==> src/rtl/bcd_key_entry.sv <==
// ---------------------------------------------------------------------------
// bcd_key_entry
//
// Purpose:
//   Keypad digit entry stage for the doorlock path. It debounces the raw
//   scanner code and accepts exactly one digit per press. The one-hot decode
//   of each accepted digit is registered. Accepted digits are shifted into a
//   DIGITS-deep BCD entry buffer. The block also flags non-BCD codes, buffer
//   overflow, and abandonment of a partial entry after inactivity.
//
// Parameters:
//   DIGITS          entry buffer depth in BCD digits (1..8)
//   DEBOUNCE_CYCLES consecutive stable samples needed for press and release
//   TIMEOUT_CYCLES  idle cycles after the last accept before a partial
//                   entry is discarded (>= 2)
//
// Ports:
//   clk          system clock, rising edge
//   rst_n        synchronous active-low reset
//   key_code     raw BCD code from the scanner
//   key_down     raw level, high while any key is pressed
//   clear        single-cycle request to empty the entry buffer
//   onehot       registered one-hot decode of the last accepted valid digit
//   digit_stb    one-cycle pulse on every accepted press
//   bad_code     one-cycle pulse with digit_stb when the code is 10..15
//   entry        digit buffer; the newest digit is in nibble [3:0]
//   entry_count  number of digits held (0..DIGITS)
//   entry_full   entry_count == DIGITS
//   overflow     one-cycle pulse when a valid digit is dropped because full
//   timeout      one-cycle pulse when the timer discards a partial entry
// ---------------------------------------------------------------------------
module bcd_key_entry #(
    parameter int DIGITS          = 4,
    parameter int DEBOUNCE_CYCLES = 4,
    parameter int TIMEOUT_CYCLES  = 1000
) (
    input  logic                  clk,
    input  logic                  rst_n,
    input  logic [3:0]            key_code,
    input  logic                  key_down,
    input  logic                  clear,
    output logic [9:0]            onehot,
    output logic                  digit_stb,
    output logic                  bad_code,
    output logic [4*DIGITS-1:0]   entry,
    output logic [3:0]            entry_count,
    output logic                  entry_full,
    output logic                  overflow,
    output logic                  timeout
);

    // Debounce counter must hold values up to DEBOUNCE_CYCLES.
    localparam int CW = (DEBOUNCE_CYCLES < 2) ? 1 : $clog2(DEBOUNCE_CYCLES + 1);
    // Timeout counter must hold values up to TIMEOUT_CYCLES-1.
    localparam int TW = (TIMEOUT_CYCLES < 3) ? 1 : $clog2(TIMEOUT_CYCLES);

    localparam logic [CW-1:0] DEB_LAST = CW'(DEBOUNCE_CYCLES);
    localparam logic [CW-1:0] CNT_ONE  = CW'(1);
    localparam logic [TW-1:0] TMR_LAST = TW'(TIMEOUT_CYCLES - 1);
    localparam logic [TW-1:0] TMR_ONE  = TW'(1);
    localparam logic [3:0]    DEPTH    = 4'(DIGITS);

    typedef enum logic [1:0] {
        IDLE    = 2'd0,
        PRESS   = 2'd1,
        HELD    = 2'd2,
        RELEASE = 2'd3
    } state_t;

    state_t                state_reg;
    logic [CW-1:0]         cnt_reg;
    logic [3:0]            code_latch_reg;
    // Set by reset: any key seen afterwards is treated as already held, so
    // a press that straddles reset must be released before a new accept.
    logic                  lock_reg;
    logic [TW-1:0]         tmr_reg;

    logic [9:0]            onehot_reg;
    logic                  digit_stb_reg;
    logic                  bad_code_reg;
    logic [4*DIGITS-1:0]   entry_reg;
    logic [3:0]            count_reg;
    logic                  overflow_reg;
    logic                  timeout_reg;

    // Combinational helpers derived from the current state.
    logic                  press_stable;
    logic                  accept;
    logic                  code_valid;
    logic                  full;
    logic [9:0]            decoded;
    logic [4*DIGITS-1:0]   entry_shifted;

    always_comb begin
        press_stable = key_down && (key_code == code_latch_reg);
        // Accept on the PRESS cycle that follows the DEBOUNCE_CYCLES-th
        // stable sample; the sample on that cycle must still be stable.
        accept       = (state_reg == PRESS) && press_stable && (cnt_reg >= DEB_LAST);
        code_valid   = (code_latch_reg <= 4'd9);
        full         = (count_reg == DEPTH);
    end

    // Ten-line decoder of the latched code; codes 10..15 decode to zero.
    genvar gi;
    generate
        for (gi = 0; gi < 10; gi++) begin : g_dec
            assign decoded[gi] = (code_latch_reg == 4'(gi));
        end
    endgenerate

    // Buffer contents after pushing the latched code into nibble 0.
    generate
        for (gi = 0; gi < DIGITS; gi++) begin : g_shift
            if (gi == 0) begin : g_newest
                assign entry_shifted[3:0] = code_latch_reg;
            end else begin : g_older
                assign entry_shifted[4*gi +: 4] = entry_reg[4*(gi-1) +: 4];
            end
        end
    endgenerate

    always_ff @(posedge clk) begin
        if (!rst_n) begin
            state_reg      <= IDLE;
            cnt_reg        <= '0;
            code_latch_reg <= '0;
            lock_reg       <= 1'b1;
            tmr_reg        <= '0;
            onehot_reg     <= '0;
            digit_stb_reg  <= 1'b0;
            bad_code_reg   <= 1'b0;
            entry_reg      <= '0;
            count_reg      <= '0;
            overflow_reg   <= 1'b0;
            timeout_reg    <= 1'b0;
        end else begin
            // Pulse outputs default low every cycle.
            digit_stb_reg <= accept;
            bad_code_reg  <= accept && !code_valid;
            overflow_reg  <= 1'b0;
            timeout_reg   <= 1'b0;

            // ---------------- debounce FSM ----------------
            case (state_reg)
                IDLE: begin
                    if (lock_reg) begin
                        // First visit after reset: a held key goes straight
                        // to HELD, otherwise the release is debounced.
                        if (key_down) begin
                            state_reg <= HELD;
                        end else begin
                            cnt_reg   <= CNT_ONE;
                            state_reg <= RELEASE;
                        end
                    end else if (key_down) begin
                        code_latch_reg <= key_code;
                        cnt_reg        <= CNT_ONE;
                        state_reg      <= PRESS;
                    end
                end
                PRESS: begin
                    if (!press_stable) begin
                        state_reg <= IDLE;
                    end else if (cnt_reg >= DEB_LAST) begin
                        state_reg <= HELD;
                    end else begin
                        cnt_reg <= cnt_reg + CNT_ONE;
                    end
                end
                HELD: begin
                    // Code changes while held are ignored.
                    if (!key_down) begin
                        cnt_reg   <= CNT_ONE;
                        state_reg <= RELEASE;
                    end
                end
                RELEASE: begin
                    if (key_down) begin
                        state_reg <= HELD;
                    end else if (cnt_reg >= DEB_LAST) begin
                        lock_reg  <= 1'b0;
                        state_reg <= IDLE;
                    end else begin
                        cnt_reg <= cnt_reg + CNT_ONE;
                    end
                end
                default: begin
                    state_reg <= IDLE;
                end
            endcase

            // ---------------- buffer and timer ----------------
            // Priority: clear > accept > timeout > counting.
            if (clear) begin
                entry_reg  <= '0;
                count_reg  <= '0;
                onehot_reg <= '0;
                tmr_reg    <= '0;
            end else if (accept) begin
                tmr_reg <= '0;
                if (code_valid) begin
                    onehot_reg <= decoded;
                    if (full) begin
                        overflow_reg <= 1'b1;
                    end else begin
                        entry_reg <= entry_shifted;
                        count_reg <= count_reg + 4'd1;
                    end
                end else begin
                    onehot_reg <= '0;
                end
            end else if (count_reg == 4'd0) begin
                tmr_reg <= '0;
            end else if (tmr_reg == TMR_LAST) begin
                entry_reg   <= '0;
                count_reg   <= '0;
                onehot_reg  <= '0;
                timeout_reg <= 1'b1;
                tmr_reg     <= '0;
            end else begin
                tmr_reg <= tmr_reg + TMR_ONE;
            end
        end
    end

    assign onehot      = onehot_reg;
    assign digit_stb   = digit_stb_reg;
    assign bad_code    = bad_code_reg;
    assign entry       = entry_reg;
    assign entry_count = count_reg;
    assign entry_full  = (count_reg == DEPTH);
    assign overflow    = overflow_reg;
    assign timeout     = timeout_reg;

endmodule

==> config.mk <==
export PLATFORM = asap7
export DESIGN_NAME = bcd_key_entry
export DESIGN_NICKNAME = d
export VERILOG_FILES = /design/src/rtl/bcd_key_entry.sv
export SDC_FILE = /design/constraint.sdc
export NUM_CORES = 1
export LEC_CHECK = 0
export ABC_AREA = 1
export BUFFER_PORTS_ARGS = -buffer_cell BUFx2_ASAP7_75t_R
export CORE_MARGIN = 1.2
export CORE_UTILIZATION = 60
export CORNER = BC
export DETAILED_ROUTE_END_ITERATION = 7
export GPL_TIMING_DRIVEN = 0
export PLACE_DENSITY = 0.83
export SLEW_MARGIN = 20
export SYNTH_ARGS = -nofsm -noshare
export SYNTH_HDL_FRONTEND = slang
export SYNTH_SLANG_ARGS = --single-unit
==> constraint.sdc <==
# times in ps, capacitances in fF
create_clock -name clk -period 310 [get_ports clk]
set_input_delay 62 -clock clk [delete_from_list [all_inputs] [get_ports clk]]
set_output_delay 62 -clock clk [all_outputs]
set_load 5 [all_outputs]
Word level (Yosys, flattened, before mapping). Index checks and enable logic that the tools add are counted.

Bits in registers: 54. Word-level logic and storage cells: 97. Output and inout port bits: 35.

Add/subtract/negate cells: 3. Bitwise operators: 5. Mux-type cells: 32. Equal/unequal tests: 24. $lt $le $gt $ge: 2. Reductions and logical operators: 19.

Operators with widths (count): 16-bit 2-to-1 mux (5); 10-bit 2-to-1 mux (4); 4-bit by 3-bit equality test with 1-bit output (second input constant) (5); 4-bit 2-to-1 mux (5); 3-bit 2-to-1 mux (6); 2-bit 2-to-1 mux (7); 3-bit case mux with 4 select lines (1); 10-bit by 1-bit adder with 10-bit output (second input constant) (1); 10-bit equality test (second input constant) (1); 2-bit != test (second input constant) (5); 3-bit AND reduction (3); 4-bit by 2-bit equality test with 1-bit output (second input constant) (2); 4-bit equality test (second input constant) (2); 4-bit zero test (2); 2-bit case mux with 4 select lines (1); 4-bit AND reduction (2); 4-bit OR reduction (2); 3-bit != test (second input constant) (2); 1-bit NOT (5); 5-bit OR reduction (1); 4-bit by 1-bit adder with 4-bit output (second input constant) (1); 2-bit equality test (second input constant) (2); 4-bit by 1-bit equality test with 1-bit output (second input constant) (1); 4-bit equality test (1); 13 further kinds (18).

Longest topological paths before layout. Gate-level depths: netlist (run 1).

Depth after elaboration: 6. Mapped depth: 10.

Least setup slack after synthesis (run 1). Ideal clock, no wire load.

Path kind: register to register. Start: register count_reg[2], in the netlist entry_count[2]. End: register entry_reg[0], in the netlist entry[0]. Arrival: 201.8 ps. Period minus slack after synthesis: 213.4 ps. Slack: 96.6 ps. Stages on the path, launching flop included: 9. Required time: 298.4 ps. Path through: DFFHQNx1 INVx2 AND3x1 NOR2x1 INVx1 NOR3x1 BUFx2 OAI21x1 AOI21x1.

Cells in the longest elaborated chain, start to end: 3. Elaborated cells on any way between the ends: 5. Those cells by class: eq/ne (3); reduce/logical (2).

RTL lines: start, declared (line 82) `logic [3:0] count_reg;`; start signal, assigned (line 207) `count_reg <= count_reg + 4'd1;`; 4-bit by 3-bit equality test with 1-bit output; named net entry_full (line 47) `output logic entry_full,`; 2-bit != test (no source line); 4-bit AND reduction (no source line); end signal, assigned (line 206) `entry_reg <= entry_shifted;`; end, declared (line 81) `logic [4*DIGITS-1:0] entry_reg;`.

The timed path passes the listed nets, and every way through them passes these cells. A chain may end at the register's enable or synchronous reset.

Worst setup path in the final report (run 1).
Start: register tmr_reg[0]. End: register onehot_reg[1], in the netlist onehot[1].

Cells in the longest elaborated chain, start to end: 3.

RTL lines: start, declared (line 76) `logic [TW-1:0] tmr_reg;`; start signal, assigned (line 221) `tmr_reg <= tmr_reg + TMR_ONE;`; 10-bit equality test (line 214) `end else if (tmr_reg == TMR_LAST) begin`; 2-bit nonzero test (no source line); 2-bit AND reduction (no source line); end signal, assigned (line 202) `onehot_reg <= decoded;`; end, declared (line 78) `logic [9:0] onehot_reg;`.

Every way passes these cells.

==> results of run 1 <==
==> path summary, 6_finish.rpt <==
check,slack (ps),from,to,cells past startpoint
worst max register to register,80,tmr_reg[0],onehot[1],9
worst min-delay path,30,rst_n,lock_reg,2
worst min register to register,45,entry[14],entry[14],3
worst max-delay path,80,tmr_reg[0],onehot[1],9
==> per-layer routing <==
layer	part of all wire	vias up	global-route usage
M1	-	1247	-
M2	0.40	1635	0.1676
M3	0.50	114	0.1590
M4	0.066	30	0.02087
M5	0.030	0	0.01996
M6	0	0	0
M7	0	-	0
==> cell usage after synthesis <==
library cell and count:
AND2x2 14, AND3x1 11, AND4x1 1, AO21x1 7
AO22x1 1, AOI21x1 37, BUFx2 8, BUFx3 5
BUFx6f 6, DFFHQNx1 54, INVx1 59, INVx2 4
NAND2x1 16, NAND2x2 11, NAND3x1 17, NAND3x2 2
NOR2x1 40, NOR2x2 3, NOR3x1 3, NOR3x2 2
OA211x2 4, OA21x2 4, OAI21x1 38, OR2x2 1
OR3x1 1, OR4x1 5, XOR2x2 11
==> power breakdown <==
group	switching [uW]	internal, uW	total, uW	leakage, uW
Sequential	1.63	264	265	0.00885
Clock	83.1	31.9	115	0.000353
Combinational	23.3	11.1	34.4	0.0239
==> critical path, stage by stage, from the launching register on <==
cell and delay (ps):
DFFHQNx1 52, NOR2x2 16, NAND2x2 12, NOR2x1 15, NAND2x1 18, NOR2x1 16, AOI21x1 35, BUFx6f 30
NAND2x2 9, AOI21x1 8
==> per-stage QoR <==
stage	hold WS, ps	setup slack [ps]	utilization	cells	instance area (um^2)
after CTS	29.39	80.58	0.6917	477	52.28
after detailed placement	43.80	73.44	0.6844	470	51.73
after global routing	29.23	70.13	0.6917	477	52.28
after floorplan	45.80	96.61	-	365	46.87
final	30.03	79.57	0.6917	477	52.28
after global placement	43.24	74.85	0.6844	470	51.73
==> cell families (layout without fill, tap and decap cells) <==
logic type,Yosys count,after routing,synth area share
AO/OA/AOI/OAI,91,91,0.2212
flip-flops,54,54,0.3359
AND/OR/NAND/NOR,127,127,0.3048
buffers and inverters,82,130,0.1005
XOR/XNOR,11,11,0.03764
==> final cells by class <==
| type | instances | area (um^2) | share of cell area |
|---|---|---|---|
| clock buffers | 6 | 0.4811 | 0.009202 |
| plain buffers | 19 | 1.895 | 0.03625 |
| multi-input cells | 229 | 26.42 | 0.5053 |
| well taps | 64 | 1.866 | 0.03569 |
| repair buffers | 41 | 2.989 | 0.05717 |
| inverters | 63 | 2.814 | 0.05382 |
| flip-flops and latches | 54 | 15.75 | 0.3012 |
| clock inverters | 1 | 0.07290 | 0.001394 |
==> out/metrics.yaml, run 1 <==
synth_top_area_cell: "DFFHQNx1"
yosysWarnings: 1
drc: 0
grt_pass1_vias: 2827
postRouteAntennaNets: 0
slew_violations: 0
port_buffers: 41
yosysSeqAreaShare: 0.3359
pwr_density_cell_nw_per_um2: 7932
vdd_drop_max_mv: 2.711
m4_length_um: 50
crit_type: "register to register"
dr.pass1.iters: 4
die_area_um2: 126.3
gp_congestion: 0.5466
h-tree-depth: 2
cts.path.max_buffers: 2
start_util: 0.6202
finalSetupTns_ps: 0
cts_sinks: 54
worstPathArrival_ps: 263
hold_class: "input port to register"
status: "complete, no violations"
drt_iter0_markers: 78
die_y_um: 11.24
cp_max_fo: 10
grt_max_degree: 16
vias: 3026
clk_pin_slew_ps: 34
syn_area_um2: 46.88
nFillCells: 423
setup_violations: 0
critPathCaptureType: "register"
crit_path_start_kind: "register"
cts_hold_buf: 0
cap_viol_max_count: 0
grt_pass1_wl_mm: 1.262
total_power_uw: 414.7
power.leakage_uw: 0.03311
cts_setup_buffers: 0
post-route-min-period_ps: 230.4
worstMarginPinSlew_ps: 69.28
drive_gt1_frac: 0.2978
cts_tree: "done"
cts_inserted_buffers: 5
synth_nets: 373
synth_top_area_frac: 0.3359
fp.dieW_um: 11.24
fp-row-count: 32
grt_util_all_layers: 0.07588
yosysUniqueCellTypes: 27
antenna_cells: 0
root_buffer: "BUFx2"
detailed_place_hpwl_um: 597.7
wl_m2_um: 306
clk_latency_ps: 43
routed_wl_um: 760
worstPathRequired_ps: 343
ios: 43
core_um2: 75.58
hold_viol_final: 0
fmax_mhz: 4340
nets: 421
largest_register_ffs: 16
rsz0062_at_grt: "no"
syn_to_final_growth_pct: 11.54
wl_m3_um: 379
globalRouteOverflowTotal: 0
yosys-top-cells-area: "DFFHQNx1 (34%), OAI21x1 (9.5%), AOI21x1 (9.2%)"
routed_via_density: 6.344
layout_common_cells: "INVx1 (59), BUFx2 (54), DFFHQNx1 (54)"
synth.avg_cell_area_um2: 0.1284
synth-seq-cells: 54
worst_clock_skew_ps: 4.242
slew_headroom: 0.7835
syn_inst: 365
mostFrequentLayoutCell: "INVx1"
min_period_over_period: 0.7433
post_cts_resized: 0
routedWlPerCell_um: 1.593
Power figures use the tool's default switching activity.
==> run 2, diff against run 1 <==
--- a/config.mk
+++ b/config.mk
@@ -8,11 +8,11 @@
 export ABC_AREA = 1
 export BUFFER_PORTS_ARGS = -buffer_cell BUFx2_ASAP7_75t_R
 export CORE_MARGIN = 1.2
-export CORE_UTILIZATION = 60
+export CORE_UTILIZATION = 53
 export CORNER = BC
 export DETAILED_ROUTE_END_ITERATION = 7
 export GPL_TIMING_DRIVEN = 0
-export PLACE_DENSITY = 0.83
+export PLACE_DENSITY = 0.78
 export SLEW_MARGIN = 20
 export SYNTH_ARGS = -nofsm -noshare
 export SYNTH_HDL_FRONTEND = slang
==> constraint.sdc (replaced) <==
# times in ps, capacitances in fF
create_clock -name clk -period 185 [get_ports clk]
set_input_delay 37 -clock clk [delete_from_list [all_inputs] [get_ports clk]]
set_output_delay 37 -clock clk [all_outputs]
set_load 5 [all_outputs]
==> run 2 against run 1 <==
Compared with the run above: sequential power increased by 68%; first-iteration DRC count decreased by 28%; worst setup slack got worse by 95 ps; global-route usage decreased by 0.078 points; the run now ends with negative setup slack unresolved; critical path type unchanged; hold slack got worse by 25 ps; combinational power increased by 120%; count of clock-buffer cells in the layout increased by 1; sequential cell count unchanged.
==> out/metrics.yaml, run 2 (synthesis gave the netlist of run 1 again) <==
slowest_stage: "DFFHQNx1"
multiInputGateArea_um2: 27.45  # +3.9%
power.leakage_uw: 0.04007  # +21%
grt.m2_usage: 0.1681  # +0.0004735
nets: 458  # +8.8%
core_um2: 85.76  # +13%
die_area_um2: 139.3  # +10%
routed_wl_um: 832  # +9.5%
pwr_density_cell_nw_per_um2: 13600  # +71%
use_m4: 0.02083  # -0.00004014
whs_ps: 4.955  # -25.07 ps
layout_common_cells: "DFFHQNx1 (54), INVx1 (51), BUFx2 (51)"
routed_via_density: 6.116  # -3.6%
start_util: 0.5466  # -0.07360
path_delay_family: "simple AND/OR/NAND/NOR gates"
crit_type: "register to register"
dr.pass1.iters: 3  # -1
postRouteAntennaNets: 0  # unchanged
port_buffers: 41  # unchanged
worstPathArrival_ps: 232  # -31 ps
cts.path.max_buffers: 2  # unchanged
worst_clock_skew_ps: 4.659  # +0.4162 ps
root_buffer: "BUFx2"
hold_class: "input port to register"
vias: 3174  # +4.9%
syn_to_final_growth_pct: 22.89
finalSetupTns_ps: -346.1  # -346.1 ps
worstPathRequired_ps: 217  # -126 ps
cts_inserted_buffers: 5  # unchanged
cts_sinks: 54  # unchanged
nFillCells: 437  # +3.3%
antenna_cells: 0  # unchanged
critPathMaxStageDelay_ps: 53  # about the same
clk_latency_ps: 43  # about the same
drt_iter0_markers: 56  # -28%
crit_buf_inv: 1  # unchanged
ios: 43  # unchanged
cts_tree: "done"
use_m3: 0.1576  # -0.001410
critPathCaptureType: "register"
grt_busiest_layer: "M2"
fmax_mhz: 5000  # +15%
globalRouteOverflowTotal: 0  # unchanged
die_y_um: 11.80  # +5.0%
worst_slack_ps: -15.01  # -94.58 ps
setup_violations: 32  # +32
cts_hold_buf: 0  # unchanged
vdd_drop_max_mv: 5.430  # +100%
fp.dieW_um: 11.80  # +5.0%
grt_util_all_layers: 0.07510  # -0.0007800
cap_viol_max_count: 0  # unchanged
fp-row-count: 34  # +6.3%
hold_viol_final: 0  # unchanged
clk_pin_slew_ps: 36  # +2 ps
regArea_um2: 15.75  # unchanged
post-route-min-period_ps: 200.0  # -30.42 ps
h-tree-depth: 2  # unchanged
routedWlPerCell_um: 1.603  # +0.61%
gp_congestion: 0.5259  # -3.8%
rsz0062_at_grt: "yes"
min_period_over_period: 1.081  # +0.3378
detailed_place_hpwl_um: 595.1  # -0.44%
drc: 0  # unchanged
largest_register_ffs: 16  # unchanged
mostFrequentLayoutCell: "DFFHQNx1"
violations: "negative setup slack"
status: "complete, but fails checks"
cp_max_fo: 6  # -4
grt_pass1_vias: 3029  # +7.1%
drive_gt1_frac: 0.3991  # +0.1013
slew_headroom: 0.8130  # +0.02954
crit_chain: "NOR2x2, NAND2x2, NOR2x2, NAND2x2, NOR2x1, AOI21x1, BUFx3, OAI21x1, AOI21x1"
slew_violations: 0  # unchanged
crit_path_start_kind: "register"
worstMarginPinSlew_ps: 59.83  # -9.454 ps
grt_pass1_wl_mm: 1.369  # +8.5%
grt_max_degree: 17  # +1
## run 2: path summary, 6_finish.rpt
kind | start | end | slack (ps) | depth (start not counted)
setup / recovery | tmr_reg[0] | entry[6] | -15 | 9
hold / removal | rst_n | lock_reg | 5 | 2
setup reg to reg | tmr_reg[0] | entry[6] | -15 | 9
hold reg to reg | entry[13] | entry[13] | 45 | 3
## run 2: layer usage
metal	wire, um	vias to the layer above
M4	63	23
M2	322	1704
M6	0	0
M3	423	125
M1	-	1322
M5	23	0
M7	0	-
## run 2: worst reg2reg max path, stage delays in order, from the launching register on
cell,delay (ps)
DFFHQNx1,53
NOR2x2,14
NAND2x2,12
NOR2x2,12
NAND2x2,11
NOR2x1,12
AOI21x1,29
BUFx3,27
OAI21x1,10
AOI21x1,8
## run 2: area by class of cell
| cell class | instances | share of cell area |
|---|---|---|
| clock inverter | 1 | 0.001266 |
| sequential | 54 | 0.2733 |
| buffer | 16 | 0.03164 |
| clock buffer | 7 | 0.01519 |
| timing repair buffer | 80 | 0.1154 |
| tap | 68 | 0.03442 |
| inverter | 63 | 0.05214 |
| multi-input combinational | 230 | 0.4766 |
## run 2: timing repair
| item | in CTS | in global routing |
|---|---|---|
| setup endpoints to repair | 47 | 47 |
| gates cloned | 6 | 0 |
| resized for setup | 28 | 16 |
| pin swaps | 20 | 15 |
| setup buffers | 16 | 19 |
## run 2: stage by stage
stage | utilization | total power, uW | instance area, um^2 | setup slack (ps) | cells
floorplan | - | 510.1 | 47.11 | -17.49 | 365
global placement | 0.6073 | 518.5 | 52.08 | -30.04 | 474
detailed placement | 0.6073 | 519.2 | 52.08 | -32.27 | 474
CTS | 0.6508 | 774.2 | 55.81 | -17.14 | 504
global route | 0.6717 | 801.2 | 57.61 | -24.72 | 519
finish | 0.6717 | 783.3 | 57.61 | -15.01 | 519
## run 2: power breakdown
group / switching (uW) / internal, uW / total [uW]
combinational: 45.0 / 29.8 / 74.8
clock: 145 / 120 / 264
sequential: 2.48 / 442 / 444
==> run 3, diff against run 2 <==
--- a/config.mk
+++ b/config.mk
@@ -8,11 +8,11 @@
 export ABC_AREA = 1
 export BUFFER_PORTS_ARGS = -buffer_cell BUFx2_ASAP7_75t_R
 export CORE_MARGIN = 1.2
-export CORE_UTILIZATION = 53
+export CORE_UTILIZATION = 52
 export CORNER = BC
 export DETAILED_ROUTE_END_ITERATION = 7
 export GPL_TIMING_DRIVEN = 0
-export PLACE_DENSITY = 0.78
+export PLACE_DENSITY = 0.77
 export SLEW_MARGIN = 20
 export SYNTH_ARGS = -nofsm -noshare
 export SYNTH_HDL_FRONTEND = slang
==> run 3 against run 2 <==
Compared with the run above: the run still ends with negative setup slack unresolved; sequential cell count unchanged; worst setup slack better by 4.2 ps; register-to-register slack better by 4 ps; sequential share of layout area up 0.34 points; final cell count down 1.9%; clock skew up 0.89 ps; critical path depth down 1; sequential power about the same; via count down 1.2%; non-clock buffer count down 10; combinational power down 7.1%; critical endpoint is now entry_count[2]; largest power group unchanged; highest routed layer unchanged.
==> out/metrics.yaml, run 3 (synthesis gave the netlist of run 1 again) <==
status: "complete, but fails checks"
violations: "negative setup slack"
pwr_density_cell_nw_per_um2: 13740  # +1.0%
cts_hold_buf: 0  # unchanged
hold_viol_final: 0  # unchanged
grt_pass1_wl_mm: 1.351  # -1.3%
core_um2: 86.75  # +1.2%
crit_type: "register to register"
critPathCaptureType: "register"
slew_violations: 0  # unchanged
port_buffers: 41  # unchanged
worstPathRequired_ps: 216  # about the same
grt_pass1_vias: 3067  # +1.3%
detailed_place_hpwl_um: 590.4  # -0.79%
cts_sinks: 54  # unchanged
min_period_over_period: 1.058  # -0.02268
routed_via_density: 6.161  # +0.74%
path_delay_family: "simple AND/OR/NAND/NOR gates"
worstPathArrival_ps: 227  # -5 ps
die_area_um2: 141.5  # +1.5%
dp_slack_ps: -32.25  # +0.02210 ps
power.leakage_uw: 0.03890  # -2.9%
vias: 3136  # -1.2%
m4_length_um: 54  # -14%
largest_register_ffs: 16  # unchanged
crit_path_start_kind: "register"
vdd_drop_max_mv: 6.227  # +15%
setup_violations: 41  # +28%
fp-row-count: 34  # unchanged
ios: 43  # unchanged
grt_util_all_layers: 0.07343  # -0.001674
rsz0062_at_grt: "yes"
globalRouteOverflowTotal: 0  # unchanged
worst_slack_ps: -10.82  # +4.195 ps
drc: 0  # unchanged
nFillCells: 486  # +11%
crit_buf_inv: 1  # unchanged
mostFrequentLayoutCell: "DFFHQNx1"
wl_m2_um: 321  # -0.31%
critPathMaxStageDelay_ps: 48  # -5 ps
worst_clock_skew_ps: 5.548  # +0.8896 ps
slew_headroom: 0.8090  # -0.004071
cts_tree: "done"
cap_viol_max_count: 0  # unchanged
post-route-min-period_ps: 195.8  # -4.195 ps
gp_congestion: 0.5253  # -0.11%
start_util: 0.5403  # -0.006244
design_area_um2: 56.91  # -1.2%
antenna_cells: 0  # unchanged
worstMarginPinSlew_ps: 61.13  # +1.303 ps
slowest_stage: "DFFHQNx1"
routedWlPerCell_um: 1.607  # +0.25%
clk_pin_slew_ps: 36  # about the same
wl_m3_um: 408  # -3.5%
crit_chain: "XOR2x2, NAND2x2, NOR2x2, NAND3x2, NOR3x2, BUFx6f, OAI21x1, AOI21x1"
fp.dieW_um: 11.89  # +0.76%
clk_latency_ps: 44  # about the same
die_y_um: 11.89  # +0.76%
postRouteAntennaNets: 0  # unchanged
dr.pass1.iters: 4  # +1
cp_max_fo: 6  # unchanged
routed_wl_um: 818  # -1.7%
cts_inserted_buffers: 5  # unchanged
hold_class: "input port to register"
cts.path.max_buffers: 2  # unchanged
fmax_mhz: 5107  # +2.1%
nets: 448  # -2.2%
dpl_cell_area_um2: 52.08  # unchanged
drive_gt1_frac: 0.3855  # -0.01363
drt_iter0_markers: 56  # unchanged
grt_max_degree: 17  # unchanged
root_buffer: "BUFx2"
layout_common_cells: "DFFHQNx1 (54), INVx1 (52), BUFx2 (51)"
syn_to_final_growth_pct: 21.40
h-tree-depth: 2  # unchanged
==> run 3: changes by cell type in the layout (fill, tap and decap cells not counted), sizes merged <==
cell  previous run  this run
BUF            103        93
==> run 3: path summary, 6_finish.rpt <==
check	from	end	slack, ps	cells after the start
setup / recovery	code_latch_reg[3]	entry_count[2]	-11	8
hold / removal	rst_n	lock_reg	4	2
setup reg to reg	code_latch_reg[3]	entry_count[2]	-11	8
hold reg to reg	entry[12]	entry[12]	45	3
==> run 3: where the power goes <==
group / internal, uW / switching (uW)
combinational: 25.7 / 43.7
clock: 120 / 148
sequential: 442 / 2.29
total: 588 / 194
==> run 3: worst reg2reg max path: cells and delay by family, from the launching register on <==
family,cells,stage delay [ps]
buffers and inverters,1,20
DFF,1,48
AOI/OAI and AO/OA,2,19
xor gates and xnor gates,1,35
and+or+nand+nor,4,62
==> run 3: layout make-up <==
cell class | instances | area (um^2) | area share
Multi-Input combinational cell | 230 | 27.54 | 0.4840
Sequential cell | 54 | 15.75 | 0.2767
Timing Repair Buffer | 69 | 5.832 | 0.1025
Inverter | 63 | 2.974 | 0.05227
Tap cell | 68 | 1.983 | 0.03485
Buffer | 17 | 1.881 | 0.03305
Clock buffer | 7 | 0.8748 | 0.01537
Clock inverter | 1 | 0.07290 | 0.001281
==> run 3: through the flow <==
step | cells | hold WS, ps | util | total power, uW | TNS (ps)
after floorplan | 365 | 45.80 | - | 510.1 | -539.0
after global placement | 474 | 43.16 | 0.6003 | 518.5 | -1010
after detailed placement | 474 | 43.29 | 0.6003 | 519.2 | -1089
after CTS | 505 | 3.492 | 0.6466 | 779.5 | -524.5
after global routing | 509 | 2.511 | 0.6560 | 798.8 | -618.0
final | 509 | 3.788 | 0.6560 | 781.9 | -266.9
==> run 3: timing repair <==
action	4_1_cts	5_1_grt
setup endpoints to repair	47	47
setup buffers	18	6
pin swaps	16	16
endpoints found under the hold margin	0	0
gates cloned	5	0
resized for setup	27	16
==> run 3: per-layer routing <==
layer,up-vias,part of all wire,global-route usage
M6,0,0,0
M5,0,0.040,0.02110
M4,36,0.066,0.01957
M1,1300,-,-
M3,113,0.50,0.1508
M2,1687,0.39,0.1648
M7,-,0,0
